This design was run with modified .lib files in place of the original ASAP7 PDK's. Gate delays, capacitances and power were changed (see the excerpt below), so these are not the results of the original ASAP7. The PDK's .lef, .gds and wire RC files are unchanged.

## config.mk

```make
export PLATFORM = asap7
export DESIGN_NAME = ball_motion
export DESIGN_NICKNAME = d
export VERILOG_FILES = /design/src/rtl/ball_pkg.sv /design/src/rtl/ball_lfsr.sv /design/src/rtl/ball_motion.sv
export SDC_FILE = /design/constraint.sdc
export NUM_CORES = 1
export LEC_CHECK = 0
export ABC_AREA = 1
export BUFFER_PORTS_ARGS = -buffer_cell BUFx2_ASAP7_75t_R
export CAP_MARGIN = 20
export CORE_MARGIN = 1.2
export CORE_UTILIZATION = 45
export CORNER = WC
export CTS_CLUSTER_SIZE = 28
export DETAILED_ROUTE_END_ITERATION = 10
export GPL_TIMING_DRIVEN = 1
export PLACE_DENSITY = 0.68
export SETUP_SLACK_MARGIN = 15.0
export SLEW_MARGIN = 15
export SYNTH_ARGS = -nofsm -noshare
export SYNTH_HDL_FRONTEND = slang
export SYNTH_SLANG_ARGS = --single-unit
export WC_NLDM_LIB_FILES = /design/modified/asap7sc7p5t_AO_RVT_SS_nldm_211120.lib /design/modified/asap7sc7p5t_INVBUF_RVT_SS_nldm_220122.lib /design/modified/asap7sc7p5t_OA_RVT_SS_nldm_211120.lib /design/modified/asap7sc7p5t_SIMPLE_RVT_SS_nldm_211120.lib /design/modified/asap7sc7p5t_SEQ_RVT_SS_nldm_220123.lib
```

## constraint.sdc

```tcl
# times in ps, capacitances in fF
create_clock -name clk -period 330 [get_ports clk]
set_input_delay 49.5 -clock clk [delete_from_list [all_inputs] [get_ports clk]]
set_output_delay 49.5 -clock clk [all_outputs]
set_load 3 [all_outputs]
```

## src/rtl/ball_pkg.sv

```systemverilog
// Shared types and geometry for the ball motion controller.
package ball_pkg;

  typedef enum logic [1:0] {
    IDLE  = 2'd0,
    SPAWN = 2'd1,
    MOVE  = 2'd2,
    WAIT  = 2'd3
  } state_t;

  localparam int unsigned SCREEN_W  = 640;
  localparam int unsigned BALL_W    = 8;
  localparam int unsigned SPAWN_COL = SCREEN_W - BALL_W;
  localparam int unsigned POS_W     = 16;
  localparam int unsigned LFSR_W    = 6;

endpackage

```

## src/rtl/ball_lfsr.sv

```systemverilog
// 6-bit Fibonacci LFSR, polynomial x^6+x^5+1, free-running every clock.
module ball_lfsr
  import ball_pkg::*;
#(
  parameter logic [LFSR_W-1:0] SEED = 6'h01
) (
  input  logic              clk,
  input  logic              rst_n,
  output logic [LFSR_W-1:0] out
);

  // Seed must be non-zero; the all-zero state is a lock-up state.
  always_ff @(posedge clk or negedge rst_n) begin
    if (!rst_n) out <= SEED;
    else        out <= {out[LFSR_W-2:0], out[LFSR_W-1] ^ out[LFSR_W-2]};
  end

endmodule

```

## src/rtl/ball_motion.sv

```systemverilog
// Per-frame ball position, respawn and scoring controller.
// Optional BALL_SPEEDUP_EN: horizontal step grows by one every 8th scored hit.
module ball_motion
  import ball_pkg::*;
#(
  parameter int unsigned SPAWN_COL      = ball_pkg::SPAWN_COL,
  parameter int unsigned HSPEED         = 2,
  parameter int unsigned VSPEED         = 1,
  parameter int unsigned RESPAWN_FRAMES = 30,
  parameter logic [5:0]  LFSR_SEED      = 6'h01
) (
  input  logic        clk,
  input  logic        rst_n,
  input  logic        frame,
  input  logic        start,
  input  logic        down_ok,
  input  logic        new_ball,
  input  logic [15:0] new_ball_row,
  input  logic        hit,
  output logic [15:0] ball_row,
  output logic [15:0] ball_col,
  output logic [5:0]  rng_row,
  output logic        active,
  output logic        hit_pulse,
  output logic        miss_pulse,
  output logic [7:0]  score
);

  localparam int          CNT_W   = $clog2(RESPAWN_FRAMES + 1);
  localparam logic [15:0] SPAWN_C = 16'(SPAWN_COL);
  localparam logic [15:0] VSTEP   = 16'(VSPEED);

  state_t           state, state_n;
  logic [15:0]      row_n, col_n, step;
  logic [7:0]       score_n;
  logic             hit_latch, hit_latch_n;
  logic [CNT_W-1:0] wait_cnt, wait_cnt_n;
  logic             active_n, hit_pulse_n, miss_pulse_n;

`ifdef BALL_SPEEDUP_EN
  logic [2:0] cur_speed, cur_speed_n;
  assign step = {13'd0, cur_speed};
`else
  assign step = 16'(HSPEED);
`endif

  ball_lfsr #(.SEED(LFSR_SEED)) u_lfsr (
    .clk   (clk),
    .rst_n (rst_n),
    .out   (rng_row)
  );

  always_comb begin
    state_n      = state;
    row_n        = ball_row;
    col_n        = ball_col;
    score_n      = score;
    wait_cnt_n   = wait_cnt;
    hit_pulse_n  = 1'b0;
    miss_pulse_n = 1'b0;
`ifdef BALL_SPEEDUP_EN
    cur_speed_n  = cur_speed;
`endif
    // Frame clears first so a hit coincident with frame counts for the next frame.
    hit_latch_n = hit_latch;
    if (frame)                 hit_latch_n = 1'b0;
    if (hit && state == MOVE)  hit_latch_n = 1'b1;

    case (state)
      IDLE: begin
        col_n = SPAWN_C;
        if (start) state_n = SPAWN;
      end
      SPAWN: begin
        row_n   = new_ball_row;
        col_n   = SPAWN_C;
        state_n = MOVE;
      end
      MOVE: begin
        if (frame) begin
          if (hit_latch) begin
            if (score != 8'hFF) score_n = score + 8'd1;
            hit_pulse_n = 1'b1;
            state_n     = SPAWN;
`ifdef BALL_SPEEDUP_EN
            if (score != 8'hFF && score_n[2:0] == 3'd0 && cur_speed != 3'd7)
              cur_speed_n = cur_speed + 3'd1;
`endif
          end else if (new_ball) begin
            miss_pulse_n = 1'b1;
            wait_cnt_n   = '0;
            state_n      = WAIT;
          end else begin
            col_n = (ball_col > step) ? ball_col - step : 16'd0;
            if (down_ok) row_n = ball_row + VSTEP;
          end
        end
      end
      WAIT: begin
        if (frame) begin
          if (wait_cnt == CNT_W'(RESPAWN_FRAMES - 1)) begin
            wait_cnt_n = '0;
            state_n    = SPAWN;
          end else begin
            wait_cnt_n = wait_cnt + 1'b1;
          end
        end
      end
      default: state_n = IDLE;
    endcase

    active_n = (state_n == MOVE);
  end

  always_ff @(posedge clk or negedge rst_n) begin
    if (!rst_n) begin
      state      <= IDLE;
      ball_row   <= 16'd0;
      ball_col   <= SPAWN_C;
      score      <= 8'd0;
      hit_latch  <= 1'b0;
      wait_cnt   <= '0;
      active     <= 1'b0;
      hit_pulse  <= 1'b0;
      miss_pulse <= 1'b0;
`ifdef BALL_SPEEDUP_EN
      cur_speed  <= 3'(HSPEED);
`endif
    end else begin
      state      <= state_n;
      ball_row   <= row_n;
      ball_col   <= col_n;
      score      <= score_n;
      hit_latch  <= hit_latch_n;
      wait_cnt   <= wait_cnt_n;
      active     <= active_n;
      hit_pulse  <= hit_pulse_n;
      miss_pulse <= miss_pulse_n;
`ifdef BALL_SPEEDUP_EN
      cur_speed  <= cur_speed_n;
`endif
    end
  end

endmodule

```

## asap7_excerpts/config.mk

```make
# Excerpt of asap7/config.mk
# The design's config.mk overrides what is set with ?=.
export DONT_USE_CELLS          = *x1p*_ASAP7* *xp*_ASAP7*
export DONT_USE_CELLS          += SDF* ICG*
export IO_PLACER_H             ?= M4
export IO_PLACER_V             ?= M5
export PLACE_DENSITY ?= 0.60
export MIN_ROUTING_LAYER       ?= M2
export MIN_CLK_ROUTING_LAYER   ?= M4
export MAX_ROUTING_LAYER       ?= M7
```

## asap7_excerpts/tech.lef

```lef
# Excerpt of asap7/lef/asap7_tech_1x_201209.lef
LAYER M2
  TYPE ROUTING ;
  DIRECTION HORIZONTAL ;
  WIDTH 0.018 ;
  PITCH 0.045 0.036 ;
END M2
LAYER M3
  TYPE ROUTING ;
  DIRECTION VERTICAL ;
  PITCH 0.036 ;
  WIDTH 0.018 ;
END M3
LAYER M4
  TYPE ROUTING ;
  DIRECTION HORIZONTAL ;
  PITCH 0.048 ;
  WIDTH 0.024 ;
END M4
LAYER M5
  TYPE ROUTING ;
  DIRECTION VERTICAL ;
  PITCH 0.048 ;
  WIDTH 0.024 ;
END M5
LAYER M6
  TYPE ROUTING ;
  DIRECTION HORIZONTAL ;
  PITCH 0.064 ;
  WIDTH 0.032 ;
END M6
LAYER M7
  TYPE ROUTING ;
  DIRECTION VERTICAL ;
  PITCH 0.064 ;
  WIDTH 0.032 ;
  TYPE ROUTING ;
  DIRECTION VERTICAL ;
END M7
# Excerpt of asap7/lef/asap7sc7p5t_28_R_1x_220121a.lef
SITE asap7sc7p5t
  CLASS CORE ;
  SIZE 0.054 BY 0.270 ;
END asap7sc7p5t
```

## asap7_excerpts/setRC.tcl

```tcl
# Excerpt of asap7/setRC.tcl
# Resistance in kohm and capacitance in fF, per um of wire. Final timing uses extracted values instead.
set_layer_rc -layer M2 -resistance 4.62311E-02 -capacitance 1.84542E-01
set_layer_rc -layer M3 -resistance 3.63251E-02 -capacitance 1.53955E-01
set_layer_rc -layer M4 -resistance 2.03083E-02 -capacitance 1.89434E-01
set_layer_rc -layer M5 -resistance 1.93005E-02 -capacitance 1.71593E-01
set_layer_rc -layer M6 -resistance 1.18619E-02 -capacitance 1.76146E-01
set_layer_rc -layer M7 -resistance 1.25311E-02 -capacitance 1.47030E-01
set_wire_rc -signal -resistance 3.23151E-02 -capacitance 1.73323E-01
set_wire_rc -clock -resistance 5.13971E-02 -capacitance 1.44549E-01
```

## asap7_excerpts/modified/cells.lib

```liberty
/* modified .lib (not the original values) */
/* Excerpt of the modified library that the flow read. Cells: for some kinds of gate, the type with
   the most instances after synthesis. Some cells of the worst setup path after layout are included.
   Delay tables are given for some arcs of that path, cut to the rows and columns near its slews and
   loads. Of an arc's conditions, only those that set its delay on the path are kept. Further tables
   are examples, with their first few index points only. Units and nominal conditions, the same in
   each file, are given once. Everything else is left out. */
/* /design/modified/asap7sc7p5t_AO_RVT_SS_nldm_211120.lib (modified) */
library (asap7sc7p5t_AO_RVT_SS_nldm_211120) {
  delay_model : table_lookup;
  capacitive_load_unit (1,ff);
  leakage_power_unit : "1pW";
  time_unit : "1ps";
  voltage_unit : "1V";
  input_threshold_pct_fall : 50;
  input_threshold_pct_rise : 50;
  nom_voltage : 0.63;
  output_threshold_pct_fall : 50;
  output_threshold_pct_rise : 50;
  slew_lower_threshold_pct_fall : 10;
  slew_lower_threshold_pct_rise : 10;
  slew_upper_threshold_pct_fall : 90;
  slew_upper_threshold_pct_rise : 90;
  lu_table_template (delay_template_7x7_x1) {
    variable_1 : input_net_transition;
    variable_2 : total_output_net_capacitance;
  }
  power_lut_template (power_template_7x7_x1) {
    variable_1 : input_transition_time;
    variable_2 : total_output_net_capacitance;
  }
  cell (AOI21x1_ASAP7_75t_R) {
    area : 0.11664;
    leakage_power () {
      value : 2550.37;
    }
    pin (Y) {
      direction : output;
      function : "(!A1 * !B) + (!A2 * !B)";
      timing () {
        related_pin : "A1";
        timing_sense : negative_unate;
        timing_type : combinational;
        cell_rise (delay_template_7x7_x1) {
          index_1 ("5, 10, 20");
          index_2 ("0.36, 0.72");
          values ( \
            "8.79248, 10.587", \
            "9.66038, 11.4679", \
            "11.3029, 13.1987" \
          );
        }
      }
      internal_power () {
        related_pin : "B";
        when : "(!A1 * !A2)";
        rise_power (power_template_7x7_x1) {
          index_1 ("5, 10");
          index_2 ("0.36, 0.72");
          values ( \
            "0.108352, 0.109679", \
            "0.106485, 0.107188" \
          );
        }
      }
    }
    pin (A1) {
      direction : input;
      capacitance : 0.967683;
    }
    pin (A2) {
      direction : input;
      capacitance : 0.832231;
    }
    pin (B) {
      direction : input;
      capacitance : 1.00237;
    }
  }
}
/* /design/modified/asap7sc7p5t_INVBUF_RVT_SS_nldm_220122.lib (modified) */
library (asap7sc7p5t_INVBUF_RVT_SS_nldm_211120) {
  lu_table_template (delay_template_7x7_x1) {
    variable_1 : input_net_transition;
    variable_2 : total_output_net_capacitance;
  }
  cell (BUFx2_ASAP7_75t_R) {
    area : 0.0729;
    leakage_power () {
      value : 2112.21;
    }
    pin (Y) {
      direction : output;
      function : "A";
      timing () {
        related_pin : "A";
        timing_sense : positive_unate;
        timing_type : combinational;
        cell_rise (delay_template_7x7_x1) {
          index_1 ("5, 10, 20");
          index_2 ("1.44, 2.88");
          values ( \
            "18.0613, 21.9816", \
            "19.4651, 23.4029", \
            "22.1238, 26.0261" \
          );
        }
      }
    }
    pin (A) {
      direction : input;
      capacitance : 0.450785;
    }
  }
  cell (INVx1_ASAP7_75t_R) {
    area : 0.04374;
    leakage_power () {
      value : 700.086;
    }
    pin (Y) {
      direction : output;
      function : "!A";
      timing () {
        related_pin : "A";
        timing_sense : negative_unate;
        timing_type : combinational;
        cell_rise (delay_template_7x7_x1) {
          index_1 ("5, 10, 20");
          index_2 ("0.72, 1.44, 2.88");
          values ( \
            "8.2469, 12.1373, 19.8193", \
            "9.71556, 13.6328, 21.3236", \
            "12.6243, 16.6239, 24.3319" \
          );
        }
      }
    }
    pin (A) {
      direction : input;
      capacitance : 0.538252;
    }
  }
}
/* /design/modified/asap7sc7p5t_OA_RVT_SS_nldm_211120.lib (modified) */
library (asap7sc7p5t_OA_RVT_SS_nldm_211120) {
  lu_table_template (delay_template_7x7_x1) {
    variable_1 : input_net_transition;
    variable_2 : total_output_net_capacitance;
  }
  cell (OA21x2_ASAP7_75t_R) {
    area : 0.10206;
    leakage_power () {
      value : 5041.27;
    }
    pin (Y) {
      direction : output;
      function : "(A1 * B) + (A2 * B)";
      timing () {
        related_pin : "A1";
        timing_sense : positive_unate;
        timing_type : combinational;
        cell_rise (delay_template_7x7_x1) {
          index_1 ("5, 10");
          index_2 ("1.44, 2.88");
          values ( \
            "35.0289, 41.7594", \
            "36.8049, 43.5448" \
          );
        }
      }
    }
    pin (A1) {
      direction : input;
      capacitance : 0.600216;
    }
    pin (A2) {
      direction : input;
      capacitance : 0.635221;
    }
    pin (B) {
      direction : input;
      capacitance : 0.621981;
    }
  }
}
/* /design/modified/asap7sc7p5t_SIMPLE_RVT_SS_nldm_211120.lib (modified) */
library (asap7sc7p5t_SIMPLE_RVT_SS_nldm_211120) {
  lu_table_template (delay_template_7x7_x1) {
    variable_1 : input_net_transition;
    variable_2 : total_output_net_capacitance;
  }
  power_lut_template (power_template_7x7_x1) {
    variable_1 : input_transition_time;
    variable_2 : total_output_net_capacitance;
  }
  cell (AND3x1_ASAP7_75t_R) {
    area : 0.08748;
    leakage_power () {
      value : 2608.49;
    }
    pin (Y) {
      direction : output;
      function : "(A * B * C)";
      timing () {
        related_pin : "A";
        timing_sense : positive_unate;
        timing_type : combinational;
        cell_rise (delay_template_7x7_x1) {
          index_1 ("5, 10, 20");
          index_2 ("0.72, 1.44");
          values ( \
            "28.8031, 34.0428", \
            "29.8903, 35.0991", \
            "32.3825, 37.6066" \
          );
        }
      }
    }
    pin (A) {
      direction : input;
      capacitance : 0.647428;
    }
    pin (B) {
      direction : input;
      capacitance : 0.603137;
    }
    pin (C) {
      direction : input;
      capacitance : 0.602205;
    }
  }
  cell (NAND2x1_ASAP7_75t_R) {
    area : 0.08748;
    leakage_power () {
      value : 938.308;
    }
    pin (Y) {
      direction : output;
      function : "(!A) + (!B)";
      timing () {
        related_pin : "B";
        timing_sense : negative_unate;
        timing_type : combinational;
        cell_rise (delay_template_7x7_x1) {
          index_1 ("10, 20, 40");
          index_2 ("1.44, 2.88");
          values ( \
            "15.698, 23.5412", \
            "18.5254, 26.4495", \
            "24.3918, 32.5547" \
          );
        }
      }
    }
    pin (A) {
      direction : input;
      capacitance : 0.989642;
    }
    pin (B) {
      direction : input;
      capacitance : 0.989155;
    }
  }
  cell (NOR2x1_ASAP7_75t_R) {
    area : 0.08748;
    leakage_power () {
      value : 2096.42;
    }
    pin (Y) {
      direction : output;
      function : "(!A * !B)";
      timing () {
        related_pin : "B";
        timing_sense : negative_unate;
        timing_type : combinational;
        cell_rise (delay_template_7x7_x1) {
          index_1 ("10, 20, 40");
          index_2 ("0.72, 1.44, 2.88");
          values ( \
            "9.58188, 12.9662, 19.5738", \
            "11.7248, 15.0854, 21.741", \
            "14.5502, 19.0719, 26.2418" \
          );
        }
        cell_fall (delay_template_7x7_x1) {
          index_1 ("20, 40, 80");
          index_2 ("2.88, 5.76, 11.52");
          values ( \
            "18.7499, 28.7625, 48.5467", \
            "24.0901, 34.1126, 53.9369", \
            "32.9261, 45.0144, 64.8383" \
          );
        }
      }
      internal_power () {
        related_pin : "B";
        rise_power (power_template_7x7_x1) {
          index_1 ("5, 10, 20");
          index_2 ("0.72, 1.44");
          values ( \
            "0.157575, 0.159869", \
            "0.153351, 0.156101", \
            "0.149942, 0.15218" \
          );
        }
      }
    }
    pin (A) {
      direction : input;
      capacitance : 0.930803;
    }
    pin (B) {
      direction : input;
      capacitance : 0.946097;
    }
  }
  cell (NOR2x2_ASAP7_75t_R) {
    area : 0.1458;
    pin (Y) {
      direction : output;
      function : "(!A * !B)";
      timing () {
        related_pin : "B";
        timing_sense : negative_unate;
        timing_type : combinational;
        cell_fall (delay_template_7x7_x1) {
          index_1 ("20, 40");
          index_2 ("2.88, 5.76");
          values ( \
            "13.7913, 18.8548", \
            "18.4533, 24.2104" \
          );
        }
      }
    }
    pin (A) {
      direction : input;
      capacitance : 1.79203;
    }
    pin (B) {
      direction : input;
      capacitance : 1.90795;
    }
  }
  cell (OR3x1_ASAP7_75t_R) {
    area : 0.08748;
    leakage_power () {
      value : 1394.02;
    }
    pin (Y) {
      direction : output;
      function : "(A) + (B) + (C)";
      timing () {
        related_pin : "A";
        timing_sense : positive_unate;
        timing_type : combinational;
        cell_rise (delay_template_7x7_x1) {
          index_1 ("5, 10, 20");
          index_2 ("0.72, 1.44");
          values ( \
            "15.9782, 20.026", \
            "17.4267, 21.4944", \
            "20.3154, 24.3616" \
          );
        }
      }
    }
    pin (A) {
      direction : input;
      capacitance : 0.499753;
    }
    pin (B) {
      direction : input;
      capacitance : 0.464922;
    }
    pin (C) {
      direction : input;
      capacitance : 0.465396;
    }
  }
  cell (TIEHIx1_ASAP7_75t_R) {
    area : 0.04374;
    leakage_power () {
      value : 2.25704;
    }
    pin (H) {
      direction : output;
      function : "1";
    }
  }
  cell (XOR2x2_ASAP7_75t_R) {
    area : 0.16038;
    leakage_power () {
      value : 5200.62;
    }
    pin (Y) {
      direction : output;
      function : "(A * !B) + (!A * B)";
      timing () {
        related_pin : "A";
        timing_sense : negative_unate;
        timing_type : combinational;
        when : "B";
        cell_fall (delay_template_7x7_x1) {
          index_1 ("20, 40");
          index_2 ("1.44, 2.88, 5.76");
          values ( \
            "27.7984, 30.6874, 35.6515", \
            "31.284, 34.1809, 39.1622" \
          );
        }
      }
    }
    pin (A) {
      direction : input;
      capacitance : 1.02518;
    }
    pin (B) {
      direction : input;
      capacitance : 1.0904;
    }
  }
}
/* /design/modified/asap7sc7p5t_SEQ_RVT_SS_nldm_220123.lib (modified) */
library (asap7sc7p5t_SEQ_RVT_SS_nldm_220123) {
  lu_table_template (delay_template_7x7) {
    variable_1 : input_net_transition;
    variable_2 : total_output_net_capacitance;
  }
  power_lut_template (passive_power_template_7x1) {
    variable_1 : input_transition_time;
  }
  cell (DFFASRHQNx1_ASAP7_75t_R) {
    area : 0.37908;
    leakage_power () {
      value : 7207.9;
    }
    pin (QN) {
      direction : output;
      function : "IQN";
      timing () {
        related_pin : "CLK";
        timing_sense : non_unate;
        timing_type : rising_edge;
        cell_fall (delay_template_7x7) {
          index_1 ("20, 40");
          index_2 ("2.88, 5.76, 11.52");
          values ( \
            "76.6031, 90.9846, 113.862", \
            "81.4429, 95.8146, 118.716" \
          );
        }
      }
    }
    pin (CLK) {
      direction : input;
      capacitance : 0.425302;
      internal_power () {
        when : "(!D * !RESETN * !SETN * !QN)";
        rise_power (passive_power_template_7x1) {
          index_1 ("5, 10");
          values ( \
            "0.163446, 0.162236" \
          );
        }
      }
    }
    pin (D) {
      direction : input;
      capacitance : 0.517255;
    }
    pin (RESETN) {
      direction : input;
      capacitance : 0.689944;
    }
    pin (SETN) {
      direction : input;
      capacitance : 1.00588;
    }
    ff (IQN,IQNN) {
      clear : "!SETN";
      clocked_on : "CLK";
      next_state : "!D";
      preset : "!RESETN";
    }
  }
}
```

# results with the modified .lib
* Use of the excerpt's cells after synthesis
** Instances and area
- INVx1 :: number 94, total area 4.112 µm²
- NOR2x1 :: number 66, total area 5.774 µm²
- DFFASRHQNx1 :: number 56, total area 21.228 µm²
- AOI21x1 :: number 37, total area 4.316 µm²
- NAND2x1 :: number 29, total area 2.537 µm²
- XOR2x2 :: number 19, total area 3.047 µm²
- OA21x2 :: number 17, total area 1.735 µm²
- AND3x1 :: number 11, total area 0.962 µm²
- OR3x1 :: number 6, total area 0.525 µm²
- BUFx2 :: number 4, total area 0.292 µm²
- NOR2x2 :: number 3, total area 0.437 µm²
- TIEHIx1 :: number 1, total area 0.044 µm²
- types not in the excerpt (18) :: number 78, total area 8.879 µm²
- all cells :: number 421, total area 53.888 µm²

* Worst setup path after layout, arc by arc
Extracted parasitics: loads include the wires, and delays are computed at the effective capacitance, not at the whole load.
** Launch
- Path kind :: register to register
- Clock arrival at the launching flip-flop :: 62.8 ps
** Arcs
- DFFASRHQNx1 :: pins CLK->QN, transitions rise->fall, input wire delay 0.0 ps, input transition 36.3 ps, fanout 5, load 4.04 fF, arc delay 86.1 ps, output arrival 148.9 ps
- NAND2x1 :: pins A->Y, transitions fall->rise, input wire delay 0.6 ps, input transition 51.7 ps, fanout 3, load 3.71 fF, arc delay 42.6 ps, output arrival 192.1 ps
- NOR2x1 :: pins B->Y, transitions rise->fall, input wire delay 0.5 ps, input transition 57.4 ps, fanout 5, load 4.62 fF, arc delay 34.3 ps, output arrival 226.8 ps
- NAND2x1 :: pins A->Y, transitions fall->rise, input wire delay 0.4 ps, input transition 42.7 ps, fanout 1, load 1.95 fF, arc delay 30.5 ps, output arrival 257.7 ps
- NOR2x2 :: pins B->Y, transitions rise->fall, input wire delay 0.1 ps, input transition 35.8 ps, fanout 5, load 5.27 fF, arc delay 21.9 ps, output arrival 279.7 ps
- NAND2x1 :: pins B->Y, transitions fall->rise, input wire delay 0.5 ps, input transition 27.2 ps, fanout 2, load 2.04 fF, arc delay 23.9 ps, output arrival 304.1 ps
- XOR2x2 :: pins A->Y, transitions rise->fall, input wire delay 0.2 ps, input transition 33.5 ps, fanout 1, load 1.11 fF, arc delay 29.5 ps, output arrival 333.7 ps
- NOR2x1 :: pins B->Y, transitions fall->rise, input wire delay 0.1 ps, input transition 10.8 ps, fanout 1, load 0.69 fF, arc delay 9.6 ps, output arrival 343.4 ps
** End of the path
- Arrival :: 343.5 ps
- Data required time :: 373.6 ps
- Slack :: 30.1 ps

# results with the modified .lib
==> impl_metrics.csv <==
group,metric,value,unit
run_status,outcome,"completed",
drt,dr.max_layer_used,"M5",
worst_hold_path,holdCritPathClass,"input pin to flip-flop",
sta,finalHoldViolations,0,
finish,fillCellCount,689,
drt,via_per_inst,5.74,
clock_tree,cts_buffers,5,
finish,nets,577,
setup_path,r2r_start,"ball_col[1]",
setup_path,crit_fanout,5,
clock_tree,numClockSinks,56,
setup_path,reg2reg_setup_slack,30,ps
placement,dpl_cell_area,63.3,um2
power,power_density,8990,nW/um2
run,maxCapViolCount,0,
sta,finalClockSkew,4.96,ps
logic_synthesis,yosysSeqAreaShare,39.4,%
die,dieWidth,13.3,um
sta,tightest_slew,133,ps
drt,dr.pass1.iters,4,
logic_synthesis,postSynthAreaPerCell,0.128,um2
drt,vias,3631,
clock_tree,clock_latency,63,ps
worst_hold_path,worstHoldStart,"hit",
logic_synthesis,async_flop_share,100,%
drt,dr_wl_m3,467,um
die,die_h,13.3,um
finish,diodes,0,
sta,timing.final.crit_period,300,ps
sta,tns,0,ps
sta,slew_headroom,58.4,%
power,p_sw_share,49.2,%
power,share_seq_of_total_power,34.7,%
drt,drt_wl_total,969,um
global_routing,grt_usage,6.81,%
global_routing,grt_pass1_wl,1620,um
global_routing,grt_max_degree,25,
logic_synthesis,syn_area,53.9,um2
finish,final_area,64.2,um2
die,core_region_area,114,um2
power,power.internal,292,uW
setup_path,startpoint_type,"flip-flop",
logic_synthesis,synth_warnings,1,
placement,place_hpwl,789,um
logic_synthesis,yosys.area.top_type,"DFFASRHQNx1",
global_routing,grt.overflow.total,0,
logic_synthesis,synth_commonest_cells,"94 x INVx1, 66 x NOR2x1, 56 x DFFASRHQNx1, 37 x AOI21x1, 29 x NAND2x1",
drt,ant_nets,0,
finish,final_cells,633,
clock_tree,cts_buffer_depth,2,
setup_path,crit_arrival,343,ps
drt,m2_length,370,um
power,switchingPower,284,uW
sta,fin_hold_ws,4.34,ps
die,fp.dieArea,178,um2
clock_tree,path_clk_slew,36,ps
sta,min_period_over_period,90.9,%
placement,placement.io_buffers,70,
logic_synthesis,synth_ff_type,"DFFASRHQNx1",
sta,rsz0062_at_grt,"no",
logic_synthesis,ys_seq_elements,56,
die,rows,39,
setup_path,crit_start,"ball_col[1]",
setup_path,cp-end-kind,"flip-flop",
setup_path,crit_type,"flip-flop to flip-flop",
drt,routed-wl-m4,72,um
sta,setup_viol,0,
global_routing,grt_pass1_vias,3544,
die,io_pins,72,
drt,drtIter0Drc,48,
die,start_util,47.1,%
drt,drcViolationCount,0,
logic_synthesis,synthCells,421,
finish,drive_gt1_share,29.0,%
placement,post-place-cells,624,
power,power_frac_clock,13.2,%
setup_path,required,374,ps
clock_tree,tritoncts,"done",
clock_tree,cts-root-buf,"BUFx4",
logic_synthesis,ys_types,30,
power,p_leak,0.923,uW
placement,routabilityCongestion,0.541,
drt,wire_per_inst,1.53,um
power,power.total,578,uW
logic_synthesis,yosysMostFrequentCell,"INVx1",
finish,syn2layout_area_growth,19.2,%
power,max-vdd-ir-drop,4.07,mV
clock_tree,htree_levels,2,
logic_synthesis,synth_top_area_share,39.4,%
sta,drv_slew,0,
logic_synthesis,synthTopCellsByArea,"DFFASRHQNx1 39%, NOR2x1 11%, AOI21x1 8.0%, INVx1 7.6%, XOR2x2 5.7%",
power,p_comb_share,52.1,%
sta,max_freq,3330,MHz
==> power by group through the flow <==
stage,clock (uW),combinational [uW],sequential [uW]
after floorplan,0,236,199
after global placement,0,302,203
after detailed placement,0,305,203
after CTS,78.6,305,201
after global routing,82.7,321,204
final,76.3,301,200
==> placed cells by master (no fill, tap or decap), types with 3 or more instances in the layout <==
master | netlist | final
OA21x2 | 17 | 17
AND2x2 | 10 | 10
XOR2x2 | 19 | 19
OR3x1 | 6 | 6
AOI22x1 | 9 | 9
AOI21x1 | 37 | 37
TIEHIx1 | 1 | 56
INVx2 | 16 | 15
NOR2x1 | 66 | 66
AND3x1 | 11 | 11
DFFASRHQNx1 | 56 | 56
NOR2x2 | 3 | 3
NOR3x1 | 8 | 8
BUFx2 | 4 | 70
NAND2x1 | 29 | 29
AO21x1 | 12 | 12
INVx1 | 94 | 94
BUFx4 | 0 | 5
BUFx3 | 2 | 10
==> what timing repair did <==
action / in CTS / in global routing
setup buffers: 1 / 0
gates resized for setup: 0 / 1
endpoints found under the setup margin: 3 / 1
pin swaps: 0 / 1
gates cloned: 0 / 0
hold buffers: 0 / 0
hold endpoints to repair: 0 / 0
==> per-layer routing <==
| metal | global-route usage (%) | vias up |
|---|---|---|
| M1 | - | 1477 |
| M4 | 2.09 | 53 |
| M6 | 0 | 0 |
| M7 | 0 | - |
| M2 | 15.1 | 1937 |
| M5 | 2.83 | 0 |
| M3 | 13.4 | 164 |
==> logic make-up (layout without fill, tap and decap cells) <==
kind of cell | after synthesis | count (layout) | synth area share, %
XOR/XNOR | 19 | 19 | 5.65
flip-flops | 56 | 56 | 39.4
AND/OR/NAND/NOR | 142 | 142 | 25.2
other | 2 | 57 | 0.162
AO/OA/AOI/OAI | 82 | 82 | 17.8
buffers and inverters | 120 | 199 | 11.7
==> sequential cells by signal (all words and copies together), names as in the netlist <==
| register | count |
|---|---|
| hit_latch | 1 |
| u_lfsr.out | 6 |
| hit_pulse | 1 |
| active | 1 |
| miss_pulse | 1 |
| ball_col | 15 |
| state | 2 |
| score | 8 |
| wait_cnt | 5 |
| ball_row | 16 |
==> cell type report <==
class / instances / area [um2] / area share (%)
inverters: 110 / 5.06 / 7.88
clock inverters: 3 / 0.277 / 0.431
flip-flops and latches: 56 / 21.2 / 33.1
well taps: 78 / 2.27 / 3.54
tie cells: 57 / 2.49 / 3.88
clock buffers: 5 / 0.510 / 0.795
repair buffers: 81 / 6.12 / 9.54
multi-input cells: 243 / 26.2 / 40.9
==> path summary, 6_finish.rpt <==
path	end	cells after the start
min in group asynchronous	ball_col[7]	1
worst min-delay path	hit_latch	3
worst max register to register	ball_col[11]	7
worst min register to register	u_lfsr.out[2]	1
max in group asynchronous	ball_row[10]	2
worst max-delay path	ball_col[11]	7
==> metrics by stage <==
stage	util, %	setup WS, ps
6_report	56.2	30.1
5_1_grt	56.2	15.5
4_1_cts	56.2	23.7
3_5_place_dp	55.4	6.08
3_3_place_gp	55.4	12.1
2_1_floorplan	-	52.5
==> critical path, stage by stage, from the launching register on <==
cell and delay, ps:
DFFASRHQNx1 86, NAND2x1 43, NOR2x1 34, NAND2x1 30
NOR2x2 22, NAND2x1 24, XOR2x2 29, NOR2x1 10
(Power assumes the default switching activity.)
